File: config.mk
export PLATFORM = asap7
export DESIGN_NAME = fu_sched_ctrl_flat
export DESIGN_NICKNAME = d
export VERILOG_FILES = /design/src/rtl/fu_sched_if.sv /design/src/rtl/fu_sched_ctrl.sv /design/src/flat_wrapper.sv
export SDC_FILE = /design/constraint.sdc
export NUM_CORES = 1
export LEC_CHECK = 0
export ABC_CLOCK_PERIOD_IN_PS = 480
export BUFFER_PORTS_ARGS = -buffer_cell BUFx2_ASAP7_75t_R
export CELL_PAD_IN_SITES_DETAIL_PLACEMENT = 0
export CELL_PAD_IN_SITES_GLOBAL_PLACEMENT = 1
export CORE_ASPECT_RATIO = 0.7
export CORE_MARGIN = 1
export CORE_UTILIZATION = 41
export CORNER = TC
export CTS_BUF_LIST = BUFx8_ASAP7_75t_R
export CTS_CLUSTER_SIZE = 14
export DETAILED_ROUTE_END_ITERATION = 16
export GPL_TIMING_DRIVEN = 0
export MAX_ROUTING_LAYER = M5
export PLACE_DENSITY_LB_ADDON = 0.1
export SLEW_MARGIN = 20
export SYNTH_ARGS = -nofsm -noshare
export SYNTH_HDL_FRONTEND = slang
export SYNTH_SLANG_ARGS = --single-unit
File: constraint.sdc
# times in ps, capacitances in fF
create_clock -name clock -period 480 [get_ports clock]
set_input_delay 96 -clock clock [delete_from_list [all_inputs] [get_ports clock]]
set_output_delay 96 -clock clock [all_outputs]
set_load 10 [all_outputs]
File: src/rtl/fu_sched_if.sv
// Issue-side and CDB-side bundle for the FU occupancy scheduler.
// master drives issue ways; slave reports busy, grants and CDB slots.
interface fu_sched_if #(
  parameter int WAYS  = 3,
  parameter int CDB_W = 3
);
  logic [WAYS-1:0]       issue_valid;
  logic [WAYS-1:0][2:0]  issue_fu;
  logic [5:0]            fu_busy;
  logic [5:0]            cdb_grant;
  logic [CDB_W-1:0]      cdb_valid;
  logic [CDB_W-1:0][2:0] cdb_fu;
  logic                  issue_err;

  modport master (
    output issue_valid,
    output issue_fu,
    input  fu_busy,
    input  cdb_grant,
    input  cdb_valid,
    input  cdb_fu,
    input  issue_err
  );

  modport slave (
    input  issue_valid,
    input  issue_fu,
    output fu_busy,
    output cdb_grant,
    output cdb_valid,
    output cdb_fu,
    output issue_err
  );
endinterface

File: src/rtl/fu_sched_ctrl.sv
// Tracks six FUs from issue to CDB broadcast, arbitrates CDB slots
// and reports per-FU busy back to the reservation station.
module fu_sched_ctrl #(
  parameter int SUPERSCALAR_WAYS = 3,
  parameter int CDB_W            = 3,
  parameter int MULT_LAT         = 4
) (
  input  logic       clock,
  input  logic       reset,
  input  logic       squash,
  fu_sched_if.slave  bus
);

  typedef enum logic [1:0] {
    IDLE,
    EXEC,
    DONE
  } st_e;

  localparam logic [3:0] MULT_LOAD = 4'(MULT_LAT - 2);

  st_e        st_q  [6];
  st_e        st_d  [6];
  logic [3:0] cnt_q [6];
  logic [3:0] cnt_d [6];

  logic [5:0]            grant;
  logic [5:0]            busy;
  logic [5:0]            acc;
  logic                  err_set;
  logic                  err_q;
  logic [CDB_W-1:0]      cv;
  logic [CDB_W-1:0][2:0] cf;

  function automatic logic is_mult(input int f);
    return (f == 3) || (f == 4);
  endfunction

  // CDB priority: multipliers first, then branch, then ALUs
  function automatic int prio_fu(input int p);
    int f;
    unique case (p)
      0:       f = 3;
      1:       f = 4;
      2:       f = 5;
      3:       f = 0;
      4:       f = 1;
      default: f = 2;
    endcase
    return f;
  endfunction

  function automatic logic [5:0] code_oh(input logic [2:0] c);
    logic [5:0] oh;
    oh = '0;
    unique case (1'b1)
      (c == 3'd1): oh = 6'b000001;
      (c == 3'd2): oh = 6'b000010;
      (c == 3'd3): oh = 6'b000100;
      (c == 3'd4): oh = 6'b001000;
      (c == 3'd5): oh = 6'b010000;
      (c == 3'd6): oh = 6'b100000;
      default:     oh = '0;
    endcase
    return oh;
  endfunction

  always_comb begin
    int slot;
    grant = '0;
    cv    = '0;
    cf    = '0;
    slot  = 0;
    if (!squash) begin
      for (int p = 0; p < 6; p++) begin
        if (st_q[prio_fu(p)] == DONE && slot < CDB_W) begin
          grant[prio_fu(p)] = 1'b1;
          cv[slot]          = 1'b1;
          cf[slot]          = 3'(prio_fu(p) + 1);
          slot              = slot + 1;
        end
      end
    end
  end

  always_comb begin
    busy = '0;
    for (int f = 0; f < 6; f++) begin
      busy[f] = (st_q[f] != IDLE) &&
                !(st_q[f] == DONE && grant[f]);
    end
  end

  // a way loses to any lower way aiming at the same legal FU
  always_comb begin
    logic [5:0] oh;
    logic [5:0] seen;
    acc     = '0;
    err_set = 1'b0;
    seen    = '0;
    oh      = '0;
    if (!squash) begin
      for (int j = 0; j < SUPERSCALAR_WAYS; j++) begin
        oh = bus.issue_valid[j] ? code_oh(bus.issue_fu[j]) : '0;
        if (|oh) begin
          if (|(oh & (busy | seen))) begin
            err_set = 1'b1;
          end else begin
            acc = acc | oh;
          end
          seen = seen | oh;
        end
      end
    end
  end

  always_comb begin
    for (int f = 0; f < 6; f++) begin
      st_d[f]  = st_q[f];
      cnt_d[f] = cnt_q[f];
      if (squash) begin
        st_d[f]  = IDLE;
        cnt_d[f] = '0;
      end else begin
        unique case (st_q[f])
          IDLE: begin
            if (acc[f]) begin
              st_d[f]  = is_mult(f) ? EXEC : DONE;
              cnt_d[f] = is_mult(f) ? MULT_LOAD : 4'd0;
            end
          end
          EXEC: begin
            if (cnt_q[f] != 4'd0) begin
              cnt_d[f] = cnt_q[f] - 4'd1;
            end else begin
              st_d[f] = DONE;
            end
          end
          DONE: begin
            if (grant[f]) begin
              st_d[f]  = IDLE;
              cnt_d[f] = '0;
              if (acc[f]) begin
                st_d[f]  = is_mult(f) ? EXEC : DONE;
                cnt_d[f] = is_mult(f) ? MULT_LOAD : 4'd0;
              end
            end
          end
          default: begin
            st_d[f]  = IDLE;
            cnt_d[f] = '0;
          end
        endcase
      end
    end
  end

  always_ff @(posedge clock or negedge reset) begin
    if (!reset) begin
      for (int f = 0; f < 6; f++) begin
        st_q[f]  <= IDLE;
        cnt_q[f] <= '0;
      end
      err_q <= 1'b0;
    end else begin
      for (int f = 0; f < 6; f++) begin
        st_q[f]  <= st_d[f];
        cnt_q[f] <= cnt_d[f];
      end
      if (err_set) begin
        err_q <= 1'b1;
      end
    end
  end

  assign bus.fu_busy   = busy;
  assign bus.cdb_grant = grant;
  assign bus.cdb_valid = cv;
  assign bus.cdb_fu    = cf;
  assign bus.issue_err = err_q;

endmodule

File: src/flat_wrapper.sv
// flat-port wrapper written by rule: the top's interface ports become plain ports
module fu_sched_ctrl_flat 
#(
  parameter int SUPERSCALAR_WAYS = 3,
  parameter int CDB_W            = 3,
  parameter int MULT_LAT         = 4
)
  (clock, reset, squash, bus_issue_valid, bus_issue_fu, bus_fu_busy, bus_cdb_grant, bus_cdb_valid, bus_cdb_fu, bus_issue_err);
  fu_sched_if #(.CDB_W(CDB_W)) bus_i ();
  input  logic clock;
  input  logic reset;
  input  logic squash;
  input wire logic [$bits(bus_i.issue_valid)-1:0] bus_issue_valid;
  input wire logic [$bits(bus_i.issue_fu)-1:0] bus_issue_fu;
  output wire logic [$bits(bus_i.fu_busy)-1:0] bus_fu_busy;
  output wire logic [$bits(bus_i.cdb_grant)-1:0] bus_cdb_grant;
  output wire logic [$bits(bus_i.cdb_valid)-1:0] bus_cdb_valid;
  output wire logic [$bits(bus_i.cdb_fu)-1:0] bus_cdb_fu;
  output wire logic [$bits(bus_i.issue_err)-1:0] bus_issue_err;
  assign bus_i.issue_valid = bus_issue_valid;
  assign bus_i.issue_fu = bus_issue_fu;
  assign bus_fu_busy = bus_i.fu_busy;
  assign bus_cdb_grant = bus_i.cdb_grant;
  assign bus_cdb_valid = bus_i.cdb_valid;
  assign bus_cdb_fu = bus_i.cdb_fu;
  assign bus_issue_err = bus_i.issue_err;
  fu_sched_ctrl #(.SUPERSCALAR_WAYS(SUPERSCALAR_WAYS), .CDB_W(CDB_W), .MULT_LAT(MULT_LAT)) u_core (.clock(clock), .reset(reset), .squash(squash), .bus(bus_i));
endmodule
# Word level (Yosys, flattened, before mapping)
# Index checks and enable logic that the tools add are counted.
# totals
register_bits	37
input_bits	15
out_inout_bits	25
elab_cells	341
# classes
addsub	10
n_lt_le_gt_ge	15
eq_ne	54
mux	157
bitwise_logic	28
reduce_logical	64
# op_table
op	count
$mux W32	9
$ge A32 B1 Y1 const B	5
$lt A32 B3 Y1 const B	5
$lt A32 B4 Y1 const B	5
$add A32 B2 Y32 const B	4
$mux W6	20
$pmux W6 S6	3
$mux W4	24
$mux W9	10
$pmux W4 S3	6
$mux W2	30
$ne A3 B2 Y1 const B	18
$mux W3	17
$or A6 B6 Y6	7
$pmux W2 S3	6
$reduce_and A3 Y1	12
$reduce_or A6 Y1	6
$and A6 B6 Y6	5
$demux W3 S2	5
$eq A3 B3 Y1 const B	9
$reduce_bool A4 Y1	6
$sub A4 B1 Y4 const B	6
$logic_and A1 B1 Y1	22
$mux W1	22
other kinds (16)	66

# Longest topological paths before layout
# Gate-level depths: netlist (run 1).
# depth
ltp_word	43
mapped_depth	11
ltp_nobuf	11

# Least setup slack after synthesis (run 1)
# OpenSTA, ideal clock, no wires.
# synth_timing
path_kind	reg2out
from	reg u_core.st_q[3] (netlist bit)
to	out bus_cdb_fu[7]
t_arrival_ps	436.1
t_required_ps	384.0
slack_ps	-52.1
stages_incl_launch_ff	10
n_path_buf	0
path_cell_list	DFFASRHQNx1 INVx2 NAND2x1 FAx1 NOR2x1 AOI211x1 NOR2x1 OR2x2 NOR3x1 AO221x1
# synth_via
elab_chain_len	23
word_cells_on_any_way	56
cone_classes	add/sub: 3; order compare: 12; eq/ne: 1; mux: 26; bitwise: 5; reduce/logical: 9
# synth_rtl
element	line_no	rtl
start: declaration	fu_sched_ctrl.sv:22	st_e st_q [6];
start signal: indexed assignment	fu_sched_ctrl.sv:167	st_q[f] <= st_d[f];
$eq A2 B2 Y1 (*)	fu_sched_ctrl.sv:76	if (st_q[prio_fu(p)] == DONE && slot < CDB_W) begin
$logic_and A1 B1 Y1 (*)	fu_sched_ctrl.sv:76	
$mux W32	fu_sched_ctrl.sv:76	
$mux W32	fu_sched_ctrl.sv:74	if (!squash) begin
$lt A32 B3 Y1	fu_sched_ctrl.sv:76	
$logic_and A1 B1 Y1	fu_sched_ctrl.sv:76	
$mux W32	fu_sched_ctrl.sv:76	
$mux W32	fu_sched_ctrl.sv:74	
(+7 left out)	--	
$mux W32	fu_sched_ctrl.sv:74	
$ge A32 B1 Y1 (not written as such) or $lt A32 B4 Y1 (tied branches)	fu_sched_ctrl.sv:79	cf[slot] = 3'(prio_fu(p) + 1);
$logic_and A1 B1 Y1 (not written as such)	fu_sched_ctrl.sv:79	
$mux W3 (not written as such)	fu_sched_ctrl.sv:79	
$demux W3 S2	fu_sched_ctrl.sv:79	
$or A6 B6 Y6 (no source line)	--	
$mux W9 (*)	fu_sched_ctrl.sv:76	
$mux W9 (*)	fu_sched_ctrl.sv:74	
end: declaration	flat_wrapper.sv:18	output wire logic [$bits(bus_i.cdb_fu)-1:0] bus_cdb_fu;
# Every way passes the cells marked *; elsewhere a longest branch is shown, timed or not. The select of a mux whose other input is x is not followed.

# Worst setup path after layout (run 1)
# layout_timing
from	reg u_core.st_q[2] (netlist bit)
to	out bus_cdb_fu[7]
# The elaborated chain is that of the path after synthesis.

==> results of run 1 <==
-- synthesized netlist by cell type, types with 3 or more instances --
cell type	n
AO32x1	4
AO21x1	13
AO222x2	3
AOI21x1	5
AND2x2	16
AND4x1	9
OR4x1	6
BUFx2	5
XNOR2x2	4
OAI22x1	3
OR2x2	4
OR4x2	3
NOR2x1	11
OA21x2	18
OAI21x1	9
INVx1	29
DFFASRHQNx1	17
OA211x2	8
INVx2	5
NAND2x1	17
AND3x1	20
OR3x1	8
-- layer usage --
metal	vias up	part of all wire (%)
M1	1037	-
M7	-	0
M6	0	0
M3	196	41
M2	1467	44
M4	30	12
M5	0	3.0
-- power by group through the flow --
stage / Sequential (mW) / Clock (mW) / Combinational [mW]
CTS: 0.0313 / 0.0369 / 0.0648
finish: 0.0313 / 0.0363 / 0.0678
floorplan: 0.0319 / 0 / 0.0468
detailed placement: 0.0323 / 0 / 0.0577
global placement: 0.0323 / 0 / 0.0577
global route: 0.0314 / 0.0385 / 0.0705
-- final timing paths --
kind / from / end / slack (ps)
worst max-delay path: u_core.st_q[2]$_DFFE_PN0P_ / bus_cdb_fu[7] / -31
worst min-delay path: u_core.cnt_q[7]$_DFFE_PN0P_ / u_core.cnt_q[7]$_DFFE_PN0P_ / 55
worst max register to register: u_core.st_q[2]$_DFFE_PN0P_ / u_core.cnt_q[9]$_DFFE_PN0P_ / -15
worst min register to register: u_core.cnt_q[7]$_DFFE_PN0P_ / u_core.cnt_q[7]$_DFFE_PN0P_ / 55
max in group asynchronous: reset / u_core.cnt_q[7]$_DFFE_PN0P_ / 400
min in group asynchronous: reset / u_core.cnt_q[9]$_DFFE_PN0P_ / 58
-- flip-flops by register name (all words and copies together), names as in the netlist --
name and flops:
u_core.cnt_q 8, u_core.st_q 8, u_core.bus.issue_err 1
-- metrics by stage --
| stage | utilization, % | area [um^2] | TNS [ps] | total power [mW] | std cells |
|---|---|---|---|---|---|
| 6_report | 56.5 | 37.9 | -163 | 0.135 | 377 |
| 5_1_grt | 56.5 | 37.9 | -323 | 0.140 | 377 |
| 4_1_cts | 55.1 | 36.9 | -98.5 | 0.133 | 372 |
| 3_5_place_dp | 50.5 | 33.8 | -903 | 0.0900 | 350 |
| 3_3_place_gp | 50.5 | 33.8 | -885 | 0.0900 | 350 |
| 2_1_floorplan | - | 29.6 | -91.0 | 0.0787 | 262 |
-- what timing repair did --
action,4_1_cts,5_1_grt
setup buffers,18,7
pin swaps,11,13
setup endpoints to repair,27,17
hold buffers,0,0
gates resized for setup,32,13
-- cell families after synthesis --
family	Yosys count	synth area share, %
xor+xnor	4	2.23
other cells	1	0.152
buf+inv	45	9.53
flops	17	22.4
compound gates	74	30.7
simple gates	103	33.8
fa+ha+maj	2	1.17
-- worst max-delay path, stage by stage (launching register included) --
cell,delay (ps)
DFFASRHQNx1,61
BUFx6f,26
NAND2x2,15
FAx1,52
BUFx3,28
OA21x2,26
AOI211x1,16
NOR2x1,24
OR2x2,29
NOR3x1,21
AO221x2,42
BUFx6f,24
-- area by class of cell --
cell class / instances / share of cell area [%]
multi-input cells: 183 / 52.6
well taps: 50 / 3.84
clock inverters: 1 / 0.154
plain buffers: 10 / 2.88
tie cells: 17 / 1.96
clock buffers: 3 / 1.38
inverters: 35 / 4.34
repair buffers: 61 / 15.8
flip-flops and latches: 17 / 17.0
==> results.json, run 1 <==
{
  "grt_use_m3_pct": 14.2,
  "grt_pass1_vias": 2347,
  "vias_per_cell": 7.24,
  "fin_crit_sh_pct": 106,
  "crit_arrival_ps": 415,
  "critical_path_required_ps": 384,
  "core_area_um2": 67.1,
  "synth_seq_cells": 17,
  "combPwrFrac_pct": 50.1,
  "diodes": 0,
  "leakage_nw": 39.4,
  "holdPathStages": 1,
  "final_max_slew_viol_count": 0,
  "clock_sinks": 17,
  "synth_largest_area_cell": "DFFASRHQNx1",
  "drt_iter0_drc": 78,
  "num_vias": 2730,
  "rows": 25,
  "grt_util_m4_pct": 2.10,
  "netlist_area_um2": 28.8,
  "wl_m3_um": 314,
  "wl_m4_um": 90,
  "fillCellCount": 402,
  "cts_buffers": 3,
  "dp_hpwl_um": 580,
  "synthToLayoutAreaGrowth_pct": 31.9,
  "p_int_mw": 0.0803,
  "fin_skew_ps": 2.03,
  "setup.worst_path.end_class": "primary output",
  "io_buffers": 38,
  "postRouteAntennaNets": 0,
  "ir_worst_vdd_v": 0.00124,
  "wl_m2_um": 339,
  "drc": 0,
  "cts_root_buffer": "BUFx8",
  "setup_viol_count_final": 13,
  "relSlewSlack_pct": 74.5,
  "routed_wl_um": 768,
  "top_usage_layer": "M2",
  "worst_pin_slew_ps": 81.6,
  "start_kind": "flip-flop",
  "report.final.hold_viol_count": 0,
  "grt_start_max_net_pins": 18,
  "swShare_pct": 40.6,
  "maxCapViolCount": 0,
  "die_x_um": 12.0,
  "clk_latency_ps": 45,
  "layout_commonest_cell": "BUFx2",
  "grt_use_m2_pct": 23.5,
  "worst_r2r_path_depth": 15,
  "rsz0062_at_grt": "yes",
  "synth_area_leaders": "DFFASRHQNx1, OA21x2, AND3x1",
  "syn_avg_cell_area_um2": 0.117,
  "cts_tree": "built",
  "path_max_fanout": 7,
  "grt_overflow": 0,
  "whs_ps": 54.8,
  "multi_input_area_um2": 20.0,
  "die_area_um2": 108,
  "violations": "negative setup slack",
  "ys_types": 45,
  "cts.path.max_buffers": 2,
  "place_congestion": 0.615,
  "ys_seq_area_share_pct": 22.4,
  "p_sw_mw": 0.0550,
  "routedWlPerCell_um": 2.04,
  "yosys.area.top_type_share_pct": 22.4,
  "final_cell_mix": "BUFx2, INVx1, BUFx3",
  "status": "finished with violations",
  "power_frac_clock_pct": 26.8,
  "die_h_um": 9.01,
  "fmax_ghz": 1.96,
  "track_usage_pct": 11.1,
  "grt_pass1_wl_mm": 1.18,
  "period_minus_slack_ps": 511,
  "dp_worst_setup_slack_ps": -97.0,
  "seqPwrFrac_pct": 23.1,
  "hold_class": "reg2reg",
  "ios": 40,
  "syn-instance-count": 246,
  "h-tree-depth": 1,
  "fin_ws_ps": -30.6,
  "yosys_warnings": 1,
  "powerDensity_nw_per_um2": 3570,
  "clk_pin_slew_ps": 15,
  "crit_type": "reg2out",
  "final-seq-area_um2": 6.44,
  "drive_gt1_share_pct": 47.7,
  "drt_pass1_iterations": 3,
  "start_util_pct": 42.9,
  "synth_ff_type": "DFFASRHQNx1",
  "fin_nets": 344,
  "async_flop_share_pct": 100
}
Power figures use the tool's default switching activity.
==> run 2, diff against run 1 <==
--- a/config.mk
+++ b/config.mk
@@ -7,18 +7,16 @@
 export LEC_CHECK = 0
 export ABC_CLOCK_PERIOD_IN_PS = 480
 export BUFFER_PORTS_ARGS = -buffer_cell BUFx2_ASAP7_75t_R
-export CELL_PAD_IN_SITES_DETAIL_PLACEMENT = 0
-export CELL_PAD_IN_SITES_GLOBAL_PLACEMENT = 1
 export CORE_ASPECT_RATIO = 0.7
 export CORE_MARGIN = 1
-export CORE_UTILIZATION = 41
+export CORE_UTILIZATION = 53
 export CORNER = TC
 export CTS_BUF_LIST = BUFx8_ASAP7_75t_R
 export CTS_CLUSTER_SIZE = 14
 export DETAILED_ROUTE_END_ITERATION = 16
 export GPL_TIMING_DRIVEN = 0
 export MAX_ROUTING_LAYER = M5
-export PLACE_DENSITY_LB_ADDON = 0.1
+export PLACE_DENSITY = 0.8
 export SLEW_MARGIN = 20
 export SYNTH_ARGS = -nofsm -noshare
 export SYNTH_HDL_FRONTEND = slang
==> run 2 against run 1 <==
Effect of this change:
- the run still ends with negative setup slack unresolved
- final cell count decreased by 2.9%
- clock power increased by 4%
- fmax increased by 1.8%
- register-to-register slack improved by 41 ps
- design area decreased by 2.9%
- sequential share of layout area increased by 0.51 points
- largest cell class unchanged
==> results.json, run 2 (same netlist as run 1, synthesis figures left out) <==
{
  "place_congestion": 0.623,
  "r2r_slack_ps": 26,
  "cp_slowest_cell": "DFFASRHQNx1",
  "cpMostUsedCell": "BUFx3",
  "io_buffers": 38,
  "postRouteAntennaNets": 0,
  "diodes": 0,
  "dp_worst_setup_slack_ps": -85.5,
  "layout_commonest_cell": "BUFx2",
  "synthToLayoutAreaGrowth_pct": 28.0,
  "grt_pass1_vias": 2329,
  "hold_buffers": 0,
  "highest_layer": "M5",
  "fillCellCount": 272,
  "drt_iter0_drc": 83,
  "die_area_um2": 88.2,
  "fmax_ghz": 1.99,
  "h-tree-depth": 1,
  "grt_overflow": 0,
  "grt_start_max_net_pins": 18,
  "dp_hpwl_um": 529,
  "clk_latency_ps": 45,
  "track_usage_pct": 12.2,
  "grt_pass1_wl_mm": 1.07,
  "fin_ws_ps": -21.5,
  "final_cell_mix": "BUFx2, INVx1, BUFx3",
  "worst_pin_slew_ps": 78.1,
  "clock_sinks": 17,
  "final_max_slew_viol_count": 0,
  "cts_buffers": 3,
  "vias_per_cell": 7.30,
  "fin_crit_sh_pct": 104,
  "cts_root_buffer": "BUFx8",
  "relSlewSlack_pct": 75.6,
  "wl_m4_um": 93,
  "die_x_um": 10.8,
  "leakage_nw": 37.2,
  "crit_type": "reg2out",
  "critical_path_required_ps": 384,
  "wl_m2_um": 258,
  "num_vias": 2672,
  "routed_wl_um": 687,
  "ios": 40,
  "tns_ps": -59.7,
  "setup_viol_count_final": 5,
  "max_stage_delay_ps": 68,
  "report.final.hold_viol_count": 0,
  "hold_class": "reg2reg",
  "rsz0062_at_grt": "yes",
  "clk_pin_slew_ps": 16,
  "maxCapViolCount": 0,
  "period_minus_slack_ps": 502,
  "cts_tree": "built",
  "drt_pass1_iterations": 4,
  "routedWlPerCell_um": 1.88,
  "wl_m3_um": 316,
  "status": "finished with violations",
  "die_h_um": 8.16,
  "rows": 22,
  "setup.worst_path.end_class": "primary output",
  "fin_skew_ps": 2.71,
  "violations": "negative setup slack",
  "cp.buffers_inverters": 3,
  "ir_worst_vdd_v": 0.00185,
  "crit_arrival_ps": 406,
  "drive_gt1_share_pct": 46.9,
  "start_kind": "flip-flop",
  "crit_family": "simple AND/OR/NAND/NOR gates",
  "fin_nets": 339,
  "crit_chain": "BUFx3, BUFx3, OR5x2, AND2x2, OAI21x1, AO21x1, OA21x2, NOR3x1, AO221x2, BUFx6f",
  "start_util_pct": 55.3,
  "powerDensity_nw_per_um2": 3640,
  "cts.path.max_buffers": 2,
  "core_area_um2": 52.0,
  "path_max_fanout": 6,
  "drc": 0
}
[run 2: final timing paths]
check,to,cells past startpoint,start
setup reg to reg,u_core.cnt_q[9]$_DFFE_PN0P_,12,u_core.st_q[5]$_DFFE_PN0P_
hold / removal,u_core.cnt_q[7]$_DFFE_PN0P_,1,u_core.cnt_q[7]$_DFFE_PN0P_
hold reg to reg,u_core.cnt_q[7]$_DFFE_PN0P_,1,u_core.cnt_q[7]$_DFFE_PN0P_
min in group asynchronous,u_core.cnt_q[8]$_DFFE_PN0P_,1,reset
max in group asynchronous,u_core.cnt_q[4]$_DFFE_PN0P_,1,reset
setup / recovery,bus_cdb_fu[7],10,u_core.st_q[5]$_DFFE_PN0P_
[run 2: per-stage QoR]
step / instances / cell area (um^2) / util (%) / hold slack [ps] / total power, mW
detailed placement: 344 / 33.7 / 64.8 / 56.6 / 0.0896
global placement: 344 / 33.7 / 64.8 / 56.1 / 0.0890
finish: 366 / 36.8 / 70.8 / 56.5 / 0.134
floorplan: 262 / 29.6 / - / 53.1 / 0.0787
CTS: 364 / 36.0 / 69.3 / 56.4 / 0.131
global route: 366 / 36.8 / 70.8 / 57.9 / 0.139
[run 2: metal layers]
metal	global-route usage, %	vias up
M2	23.7	1393
M7	-	-
M1	-	1027
M5	1.93	0
M3	17.4	224
M6	-	0
M4	2.78	28
[run 2: layout make-up]
type | instances | area (um^2) | share of cell area, %
buffer | 9 | 1.02 | 2.77
multi-input combinational | 183 | 19.8 | 53.8
inverter | 35 | 1.65 | 4.48
timing repair buffer | 57 | 5.26 | 14.3
clock buffer | 3 | 0.525 | 1.43
sequential | 17 | 6.44 | 17.5
tap | 44 | 1.28 | 3.49
tie | 17 | 0.744 | 2.02
clock inverter | 1 | 0.0875 | 0.238
[run 2: timing repair]
item                                    in CTS  in global routing
gates resized for setup                     14                 19
gates cloned                                 0                  0
endpoints found under the setup margin      27                 12
pin swaps                                    4                  8
setup buffers                               17                  3
[run 2: worst reg2reg max path, stage by stage, from the launching register on]
cell,delay (ps)
DFFASRHQNx1,66
INVx2,16
NAND2x2,18
FAx1,47
BUFx3,31
OA21x2,27
AOI211x1,17
BUFx3,30
BUFx3,19
OA31x2,28
AO32x1,36
OR5x2,70
OA221x2,44
[run 2: report_power, final]
part           switching, mW  internal, mW  leakage, nW  total [mW]
sequential           0.00235        0.0290         2.57      0.0314
clock                 0.0153        0.0223        0.819      0.0376
combinational         0.0375        0.0277         33.8      0.0652
total                 0.0552        0.0790         37.2       0.134
==> run 3, diff against run 2 <==
--- a/config.mk
+++ b/config.mk
@@ -5,19 +5,21 @@
 export SDC_FILE = /design/constraint.sdc
 export NUM_CORES = 1
 export LEC_CHECK = 0
-export ABC_CLOCK_PERIOD_IN_PS = 480
+export ABC_AREA = 1
+export ABC_CLOCK_PERIOD_IN_PS = 566
 export BUFFER_PORTS_ARGS = -buffer_cell BUFx2_ASAP7_75t_R
 export CORE_ASPECT_RATIO = 0.7
 export CORE_MARGIN = 1
-export CORE_UTILIZATION = 53
+export CORE_UTILIZATION = 59
 export CORNER = TC
 export CTS_BUF_LIST = BUFx8_ASAP7_75t_R
 export CTS_CLUSTER_SIZE = 14
 export DETAILED_ROUTE_END_ITERATION = 16
 export GPL_TIMING_DRIVEN = 0
 export MAX_ROUTING_LAYER = M5
-export PLACE_DENSITY = 0.8
+export PLACE_DENSITY = 0.84
 export SLEW_MARGIN = 20
 export SYNTH_ARGS = -nofsm -noshare
 export SYNTH_HDL_FRONTEND = slang
 export SYNTH_SLANG_ARGS = --single-unit
+export TNS_END_PERCENT = 1
==> constraint.sdc (replaced) <==
# times in ps, capacitances in fF
create_clock -name clock -period 566 [get_ports clock]
set_input_delay 113.2 -clock clock [delete_from_list [all_inputs] [get_ports clock]]
set_output_delay 113.2 -clock clock [all_outputs]
set_load 10 [all_outputs]
==> run 3 against run 2 <==
Effect of this change:
- the run now ends clean
- die area shrank 0.38%
- final cell count increased by 9.0%
- sequential power is 3% lower
- non-clock buffer count fell by 15
- clock skew decreased by 1.0 ps
- global-route usage barely moved
- power down 12%
- count of clock-buffer cells in the layout stayed put
- register-to-register slack gained 87 ps
- via count fell by 3.4%
==> results.json, run 3 <==
{
  "postRouteAntennaNets": 0,
  "synthToLayoutAreaGrowth_pct": 18.1,
  "clk_pin_slew_ps": 14,
  "synth_area_leaders": "DFFASRHQNx1, AOI21x1, NAND2x1",
  "num_vias": 2582,
  "ios": 40,
  "die_area_um2": 87.8,
  "placed_area_um2": 36.7,
  "fmax_ghz": 1.82,
  "synth_common_cells": "INVx1, NAND2x1, NOR2x1, AND3x1, AOI21x1",
  "layout_commonest_cell": "INVx1",
  "vias_per_cell": 6.47,
  "relSlewSlack_pct": 73.3,
  "wl_m3_um": 299,
  "synth_ff_type": "DFFASRHQNx1",
  "diodes": 0,
  "setup_viol_count_final": 0,
  "cts_buffers": 3,
  "drt_pass1_iterations": 3,
  "core_area_um2": 52.0,
  "grt_overflow": 0,
  "critical_path_required_ps": 453,
  "fin_nets": 372,
  "synth_seq_cells": 17,
  "cts-resized-gates": 0,
  "powerDensity_nw_per_um2": 3150,
  "grt_pass1_wl_mm": 1.06,
  "start_util_pct": 61.3,
  "fin_util_pct": 72.4,
  "fin_crit_sh_pct": 97.2,
  "yosysMostFrequentCell": "INVx1",
  "yosys.area.top_type_share_pct": 20.2,
  "cts.path.max_buffers": 2,
  "ys_seq_area_share_pct": 20.2,
  "drt_iter0_drc": 10,
  "period_minus_slack_ps": 550,
  "crit_type": "reg2out",
  "multi_input_area_um2": 21.8,
  "final-seq-area_um2": 6.44,
  "clock_sinks": 17,
  "fin_skew_ps": 1.69,
  "fin_area_um2": 37.6,
  "dp_hpwl_um": 568,
  "maxCapViolCount": 0,
  "setup.worst_path.end_class": "primary output",
  "hold_buffers": 0,
  "wl_m2_um": 246,
  "ir_worst_vdd_v": 0.00119,
  "syn-instance-count": 292,
  "async_flop_share_pct": 100,
  "crit_chain": "NAND2x2, FAx1, INVx1, XOR2x2, NOR2x1, NOR2x1, AO21x1, NOR2x1, AO32x1, BUFx2",
  "worst_pin_slew_ps": 85.3,
  "fillCellCount": 307,
  "rows": 22,
  "routedWlPerCell_um": 1.63,
  "cts_tree": "built",
  "yosys_warnings": 1,
  "die_h_um": 8.15,
  "final_max_slew_viol_count": 0,
  "io_buffers": 39,
  "start_kind": "flip-flop",
  "drc": 0,
  "r2r_slack_ps": 113,
  "path_max_fanout": 4,
  "cp_slowest_cell": "DFFASRHQNx1",
  "drive_gt1_share_pct": 24.8,
  "ys_types": 33,
  "report.final.hold_viol_count": 0,
  "cpMostUsedCell": "NOR2x1",
  "synth_largest_area_cell": "DFFASRHQNx1",
  "netlist_area_um2": 31.9,
  "track_usage_pct": 12.2,
  "routed_wl_um": 650,
  "grt_start_max_net_pins": 18,
  "status": "completed",
  "max_stage_delay_ps": 75,
  "h-tree-depth": 1,
  "syn_avg_cell_area_um2": 0.109,
  "whs_ps": 56.1,
  "hold_class": "reg2reg",
  "wl_m4_um": 94,
  "clk_latency_ps": 44,
  "crit_arrival_ps": 437,
  "cts_root_buffer": "BUFx8",
  "leakage_nw": 32.4,
  "die_x_um": 10.8,
  "place_congestion": 0.604,
  "final_cell_mix": "INVx1, BUFx2, NAND2x1",
  "grt_pass1_vias": 2389
}
-- run 3: layer usage --
layer | global-route usage (%) | part of all wire [%] | vias to the layer above
M7 | - | 0 | -
M6 | - | 0 | 0
M5 | 1.50 | 1.5 | 0
M4 | 2.92 | 14 | 17
M3 | 18.4 | 46 | 168
M2 | 22.9 | 38 | 1344
M1 | - | - | 1053
-- run 3: path summary, 6_finish.rpt --
check                                             from                            to  depth (start not counted)
max                         u_core.st_q[4]$_DFFE_PN0P_                 bus_cdb_fu[6]                         10
min                        u_core.cnt_q[6]$_DFFE_PN0P_   u_core.cnt_q[6]$_DFFE_PN0P_                          1
max reg2reg                 u_core.st_q[3]$_DFFE_PN0P_  u_core.cnt_q[10]$_DFFE_PN0P_                         14
min reg2reg                u_core.cnt_q[6]$_DFFE_PN0P_   u_core.cnt_q[6]$_DFFE_PN0P_                          1
max in group asynchronous                        reset    u_core.st_q[7]$_DFFE_PN0P_                          1
min in group asynchronous                        reset   u_core.cnt_q[6]$_DFFE_PN0P_                          1
-- run 3: cell families after synthesis --
| group | share of synthesized area [%] |
|---|---|
| compound gates | 28.2 |
| xor+xnor | 1.51 |
| fa+ha+maj | 0.641 |
| buf+inv | 11.2 |
| flops | 20.2 |
| other cells | 0.137 |
| simple gates | 38.0 |
-- run 3: per-stage QoR --
stage | worst slack (ps) | total power [mW] | setup TNS, ps | std cells
after floorplan | 64.5 | 0.0777 | 0 | 308
after global placement | 52.0 | 0.0870 | 0 | 391
after detailed placement | 44.3 | 0.0876 | 0 | 391
after CTS | 7.91 | 0.118 | 0 | 397
after global routing | -0.153 | 0.123 | -0.153 | 399
final | 16.1 | 0.119 | 0 | 399
-- run 3: timing repair --
item                                    in CTS  in global routing
cloned                                       0                  0
endpoints found under the setup margin       2                  4
setup buffers                                2                  2
pin swaps                                    0                  1
-- run 3: where the power goes --
group / total, mW / internal [mW] / switching, mW / leakage, nW
clock network: 0.0305 / 0.0185 / 0.0120 / 0.767
registers: 0.0305 / 0.0269 / 0.00355 / 2.59
logic: 0.0576 / 0.0194 / 0.0381 / 29.1
total: 0.119 / 0.0648 / 0.0537 / 32.4
-- run 3: critical path, delay by kind of cell (launching register included) --
family          cells  cell delay, ps
simple gates        4              88
flops               1              75
fa+ha+maj           1              70
compound gates      2              61
buf+inv             2              53
xor+xnor            1              43
-- run 3: area by class of cell --
type	count	share of cell area, %
Timing Repair Buffer	43	8.49
Sequential cell	17	17.1
Clock buffer	3	1.40
Clock inverter	1	0.155
Inverter	59	7.02
Multi-Input combinational cell	207	57.9
Buffer	8	2.48
Tap cell	44	3.41
Tie cell	17	1.98
